==> config.mk <==
export PLATFORM = asap7
export DESIGN_NAME = sr_latch_driver
export DESIGN_NICKNAME = d
export VERILOG_FILES = /design/src/rtl/sr_latch_driver_pkg.sv /design/src/rtl/sync2.sv /design/src/rtl/sr_latch_driver.sv
export SDC_FILE = /design/constraint.sdc
export NUM_CORES = 1
export LEC_CHECK = 0
export BUFFER_PORTS_ARGS = -buffer_cell BUFx2_ASAP7_75t_R
export CAP_MARGIN = 25
export CORE_MARGIN = 2
export CORE_UTILIZATION = 35
export CORNER = TC
export DETAILED_ROUTE_END_ITERATION = 12
export PLACE_DENSITY = 0.64
export SYNTH_ARGS = -nofsm -noshare
export SYNTH_HDL_FRONTEND = slang
export SYNTH_SLANG_ARGS = --single-unit
export TNS_END_PERCENT = 10
==> constraint.sdc <==
# times in ps, capacitances in fF
create_clock -name CLK -period 220 [get_ports CLK]
set_input_delay 11 -clock CLK [delete_from_list [all_inputs] [get_ports CLK]]
set_output_delay 11 -clock CLK [all_outputs]
set_load 5 [all_outputs]
==> src/rtl/sr_latch_driver_pkg.sv <==
// Shared definitions for the SR latch driver: FSM states, synchronizer depth
// and the sizing rule for the shared timing counter.
package sr_latch_driver_pkg;

  typedef enum logic [2:0] {
    ST_IDLE   = 3'd0,
    ST_PULSE  = 3'd1,
    ST_SETTLE = 3'd2,
    ST_CHECK  = 3'd3,
    ST_DEAD   = 3'd4
  } state_e;

  // Flops in the feedback synchronizer; the settle window is stretched by this.
  localparam int unsigned SYNC_DEPTH = 2;

  // Width needed to hold the longest timed phase of the sequence.
  function automatic int unsigned cnt_width(input int unsigned pulse_cycles,
                                            input int unsigned settle_cycles,
                                            input int unsigned dead_cycles);
    int unsigned longest;
    longest = pulse_cycles;
    if (settle_cycles + SYNC_DEPTH > longest) longest = settle_cycles + SYNC_DEPTH;
    if (dead_cycles > longest) longest = dead_cycles;
    return $clog2(longest + 1);
  endfunction

endpackage

==> src/rtl/sync2.sv <==
// Two-flop synchronizer for an asynchronous level from the latch cell.
module sync2
  import sr_latch_driver_pkg::*;
(
  input  logic CLK,
  input  logic nRST,
  input  logic d,
  output logic q
);

  logic [SYNC_DEPTH-1:0] stage_q;
  logic [SYNC_DEPTH-1:0] stage_d;

  // Shift the raw input one stage deeper each cycle.
  always_comb begin
    stage_d = {stage_q[SYNC_DEPTH-2:0], d};
  end

  // Synchronizer stages, cleared by reset.
  always_ff @(posedge CLK) begin
    if (!nRST) stage_q <= '0;
    else       stage_q <= stage_d;
  end

  assign q = stage_q[SYNC_DEPTH-1];

endmodule

==> src/rtl/sr_latch_driver.sv <==
// Drives the active-low set/reset pins of an SR latch cell with a fixed-width
// strobe, waits for the cell to settle, then reads Q/nQ back through a
// synchronizer and flags any disagreement with the requested value.
module sr_latch_driver
  import sr_latch_driver_pkg::*;
#(
  parameter int unsigned PULSE_CYCLES  = 2,
  parameter int unsigned SETTLE_CYCLES = 1,
  parameter int unsigned DEAD_CYCLES   = 1
) (
  input  logic CLK,
  input  logic nRST,
  input  logic req_valid,
  input  logic req_set,
  output logic req_ready,
  output logic nS,
  output logic nR,
  input  logic Q_fb,
  input  logic nQ_fb,
  output logic done,
  output logic err,
  input  logic err_clr,
  output logic q_state
);

  localparam int unsigned CW = cnt_width(PULSE_CYCLES, SETTLE_CYCLES, DEAD_CYCLES);

  // Counter reload values: a phase of N cycles loads N-1 and exits at zero.
  localparam logic [CW-1:0] PULSE_LOAD  = CW'(PULSE_CYCLES - 1);
  localparam logic [CW-1:0] SETTLE_LOAD = CW'(SETTLE_CYCLES + SYNC_DEPTH - 1);
  // The dead gap is measured from done, so the CHECK cycle already counts as
  // its first cycle; the DEAD state only covers the remainder.
  localparam logic [CW-1:0] DEAD_LOAD   = CW'((DEAD_CYCLES > 1) ? (DEAD_CYCLES - 2) : 0);

  state_e        state_q, state_d;
  logic [CW-1:0] cnt_q, cnt_d;
  logic          set_q, set_d;
  logic          ns_q, ns_d;
  logic          nr_q, nr_d;
  logic          done_q, done_d;
  logic          ready_q, ready_d;
  logic          err_q, err_d;
  logic          q_state_q, q_state_d;

  logic          q_sync;
  logic          nq_sync;
  logic          check_fail;

  sync2 u_sync_q (
    .CLK  (CLK),
    .nRST (nRST),
    .d    (Q_fb),
    .q    (q_sync)
  );

  sync2 u_sync_nq (
    .CLK  (CLK),
    .nRST (nRST),
    .d    (nQ_fb),
    .q    (nq_sync)
  );

  // A readback is bad if Q disagrees with the target or Q/nQ are not complementary.
  assign check_fail = (state_q == ST_CHECK) &&
                      ((q_sync != set_q) || (q_sync == nq_sync));

  // Sequencer: next state, shared counter, captured command and readback results.
  always_comb begin
    state_d   = state_q;
    cnt_d     = cnt_q;
    set_d     = set_q;
    q_state_d = q_state_q;
    unique case (state_q)
      ST_IDLE: begin
        if (req_valid) begin
          set_d   = req_set;
          cnt_d   = PULSE_LOAD;
          state_d = ST_PULSE;
        end
      end
      ST_PULSE: begin
        if (cnt_q == '0) begin
          cnt_d   = SETTLE_LOAD;
          state_d = ST_SETTLE;
        end else begin
          cnt_d = cnt_q - 1'b1;
        end
      end
      ST_SETTLE: begin
        if (cnt_q == '0) state_d = ST_CHECK;
        else             cnt_d   = cnt_q - 1'b1;
      end
      ST_CHECK: begin
        q_state_d = q_sync;
        if (DEAD_CYCLES > 1) begin
          cnt_d   = DEAD_LOAD;
          state_d = ST_DEAD;
        end else begin
          state_d = ST_IDLE;
        end
      end
      ST_DEAD: begin
        if (cnt_q == '0) state_d = ST_IDLE;
        else             cnt_d   = cnt_q - 1'b1;
      end
      default: begin
        cnt_d   = '0;
        state_d = ST_IDLE;
      end
    endcase
  end

  // Sticky error: a failing check wins over a simultaneous clear.
  always_comb begin
    err_d = err_q;
    if (check_fail)   err_d = 1'b1;
    else if (err_clr) err_d = 1'b0;
  end

  // Outputs are decoded from the next state so they are registered yet aligned with the state.
  always_comb begin
    ns_d    = !((state_d == ST_PULSE) &&  set_d);
    nr_d    = !((state_d == ST_PULSE) && !set_d);
    done_d  = (state_d == ST_CHECK);
    ready_d = (state_d == ST_IDLE);
  end

  // State and output registers with synchronous active-low reset.
  always_ff @(posedge CLK) begin
    if (!nRST) begin
      state_q   <= ST_IDLE;
      cnt_q     <= '0;
      set_q     <= 1'b0;
      ns_q      <= 1'b1;
      nr_q      <= 1'b1;
      done_q    <= 1'b0;
      ready_q   <= 1'b1;
      err_q     <= 1'b0;
      q_state_q <= 1'b0;
    end else begin
      state_q   <= state_d;
      cnt_q     <= cnt_d;
      set_q     <= set_d;
      ns_q      <= ns_d;
      nr_q      <= nr_d;
      done_q    <= done_d;
      ready_q   <= ready_d;
      err_q     <= err_d;
      q_state_q <= q_state_d;
    end
  end

  assign req_ready = ready_q;
  assign nS        = ns_q;
  assign nR        = nr_q;
  assign done      = done_q;
  assign err       = err_q;
  assign q_state   = q_state_q;

endmodule

==> results.yml <==
pwr:
  powerDensity_mw_per_mm2: 18900
  switching_share_pct: 33.1
  p_total_uw: 273
  vdd.ir_drop.worst_uv: 9060
  p_clk_share_pct: 18.3
  switching_power_uw: 90.5
  p_int_uw: 182
  combPwrFrac_pct: 39.3
  seqPwrFrac_pct: 42.4
  p_leak_uw: 0.0126
clock_tree:
  root_buffer: "BUFx2"
  insertion_delay_ps: 44
  cts_buffers: 3
  cts_tree: "done"
  postCtsSetupBuffers: 0
  ctsHtreeMaxLevel: 1
  cts.sinks: 16
  cts.reportedPaths.clkPinSlew_ps: 29
  clockBufferDepth: 2
placed_design:
  portBuffers: 12
  dp_hpwl_microns: 154
  gp_congestion: 0.466
  place_inst: 141
  dp_slack_ps: 7.41
floorplan:
  rows: 20
  core-area_sq_um: 30.6
  die_w_microns: 9.73
  start_util_pct: 37.6
  pin_count: 13
  dieArea_sq_um: 94.7
  die_y_microns: 9.73
worst_setup_path:
  reg2reg_to: "cnt_q[1]$_SDFFE_PN0P_"
  cp-startpoint: "cnt_q[1]$_SDFFE_PN0P_"
  reg2reg_depth: 4
  cp-endpoint: "cnt_q[1]$_SDFFE_PN0P_"
  startpoint_type: "register"
  arrival_ps: 246
  crit_path_end_kind: "register"
  critPathKind: "register to register"
  worstPathMaxFanout: 8
  r2r_slack_ps: 8
  reg2reg_from: "cnt_q[1]$_SDFFE_PN0P_"
  critical_path_required_ps: 254
drt:
  dr.pass1.iters: 2
  first_iter_violations: 16
  ant_nets: 0
  avgViaCountPerCell: 5.11
  m4_length_microns: 10
  wl_per_cell_microns: 1.30
  remaining_drc_errors: 0
  wl_m3_microns: 89
  vias: 776
  wirelength_microns: 197
  wl_m2_microns: 84
global_route:
  grt_pass1_vias: 742
  grtUsageTotal_pct: 2.68
  grt_pass1_wl_microns: 333
  grt_overflow_total: 0
  grt_max_degree: 13
yosys:
  synth_seq_area_share_pct: 40.6
  yosysWarnings: 1
  syn_nets: 94
  avgSynthCellArea_sq_um: 0.132
  synth.distinct_cells: 27
  ys_ff_latch: 16
  ys.flop_type: "DFFHQNx1"
  yosys.area.top_type_share_pct: 40.6
  ys_async_sr_fraction_pct: 0
  yosys-top-cells-area: "DFFHQNx1 41%, BUFx6f 5.1%, OA211x2 5.1%"
  syn_area_sq_um: 11.5
  syn_inst: 87
  synth_area_leader_cell: "DFFHQNx1"
sta:
  worst_slew_pin_slew_ps: 72.9
  tns_ps: 0
  fmax_mhz: 4730
  finalHoldViolCount: 0
  fin_crit_ps: 212
  fin_worst_skew_ps: 2.94
  fin_ws_ps: 8.38
  hold_ws_ps: 8.23
  drv_slew: 0
  setup-violations-final: 0
  rsz0062_at_grt: "false"
  period_share_pct: 96.2
  slew_headroom_pct: 77.2
finish:
  fin_cells: 152
  regArea_sq_um: 4.67
  nFillCells: 156
  multi_input_area_sq_um: 5.45
  antenna_cells: 0
  area_growth_pct: 25.5
  layout-drive-gt1-share_pct: 47.3
  final_nets: 120
outcome:
  status: "finished, final reports clean"
flow_run:
  drv_cap: 0
hold_path:
  hold_path_class: "input port to register"
## metal layers
metal	vias up	track usage, %	part of all wire, %
M1	341	-	-
M7	-	0	0
M6	0	0	0
M4	11	0.333	5.1
M5	0	2.11	6.6
M2	389	6.13	43
M3	35	4.57	45
## per-stage QoR
| stage | cell area (sq um) | util, % |
|---|---|---|
| 2_1_floorplan | 11.5 | - |
| 3_3_place_gp | 13.6 | 44.4 |
| 3_5_place_dp | 13.6 | 44.4 |
| 4_1_cts | 14.4 | 47.1 |
| 5_1_grt | 14.4 | 47.1 |
| 6_report | 14.4 | 47.1 |
## synthesized netlist by cell type, drive strengths merged, types with 4 or more instances
library cell / number
INV: 11
BUF: 7
OA21: 4
NOR2: 5
AO21: 4
AND3: 5
AND2: 6
DFFHQN: 16
NAND2: 5
OA211: 5
## worst min path at each step
stage,from,to,slack (ps),depth (start not counted)
floorplan,nQ_fb,u_sync_nq.stage_q[0]$_SDFF_PN0_,17,1
global placement,Q_fb,u_sync_q.stage_q[0]$_SDFF_PN0_,34,2
detailed placement,Q_fb,u_sync_q.stage_q[0]$_SDFF_PN0_,34,2
CTS,err_clr,err$_SDFFE_PN0P_,8,4
global route,err_clr,err$_SDFFE_PN0P_,7,4
finish,err_clr,err$_SDFFE_PN0P_,8,4
## area by class of cell
type | count | share of cell area, %
Tap cell | 40 | 8.08
Clock buffer | 4 | 2.32
Sequential cell | 16 | 32.3
Inverter | 11 | 3.64
Timing Repair Buffer | 28 | 15.9
Multi-Input combinational cell | 53 | 37.8
## cells by family after synthesis
| logic type | synth area share, % |
|---|---|
| xor+xnor | 1.52 |
| simple gates | 27.1 |
| compound gates | 18.8 |
| flops | 40.6 |
| buf+inv | 12.0 |
## state kept, by name, indices dropped and copies added, names as in the netlist
name               count
state_q                3
cnt_q                  2
u_sync_nq.stage_q      2
u_sync_q.stage_q       2
done                   1
err                    1
nR                     1
nS                     1
q_state                1
req_ready              1
set_q                  1
## cell usage in the layout (no fill, tap or decap), drive strengths merged
cell type / n
AOI21: 3
AO21: 4
OAI21: 2
BUF: 32
XNOR2: 1
OR4: 2
DFFHQN: 16
AO31: 1
INV: 11
NOR2: 5
AND4: 3
OR5: 1
OR3: 3
OA211: 5
OR2: 1
NOR3: 1
AND2: 6
OA21: 4
AND5: 1
NAND2: 5
AND3: 5
## critical path: stages (launching register included)
cell,delay (ps)
DFFHQNx1,85
NAND2x1,21
AO31x2,28
OR5x2,57
OAI21x1,10
## power groups by stage
stage	Clock (uW)	Sequential (uW)	Combinational, uW
6_report	49.9	116	107
5_1_grt	53.5	116	112
2_1_floorplan	0	114	97.6
3_3_place_gp	0	119	105
4_1_cts	50.6	116	108
3_5_place_dp	0	119	105
## what timing repair did
| item | 4_1_cts | 5_1_grt |
|---|---|---|
| hold buffers | 7 | 0 |
| gates resized for setup | 0 | 0 |
| endpoints found under the hold margin | 7 | 0 |
(Power assumes the default switching activity.)
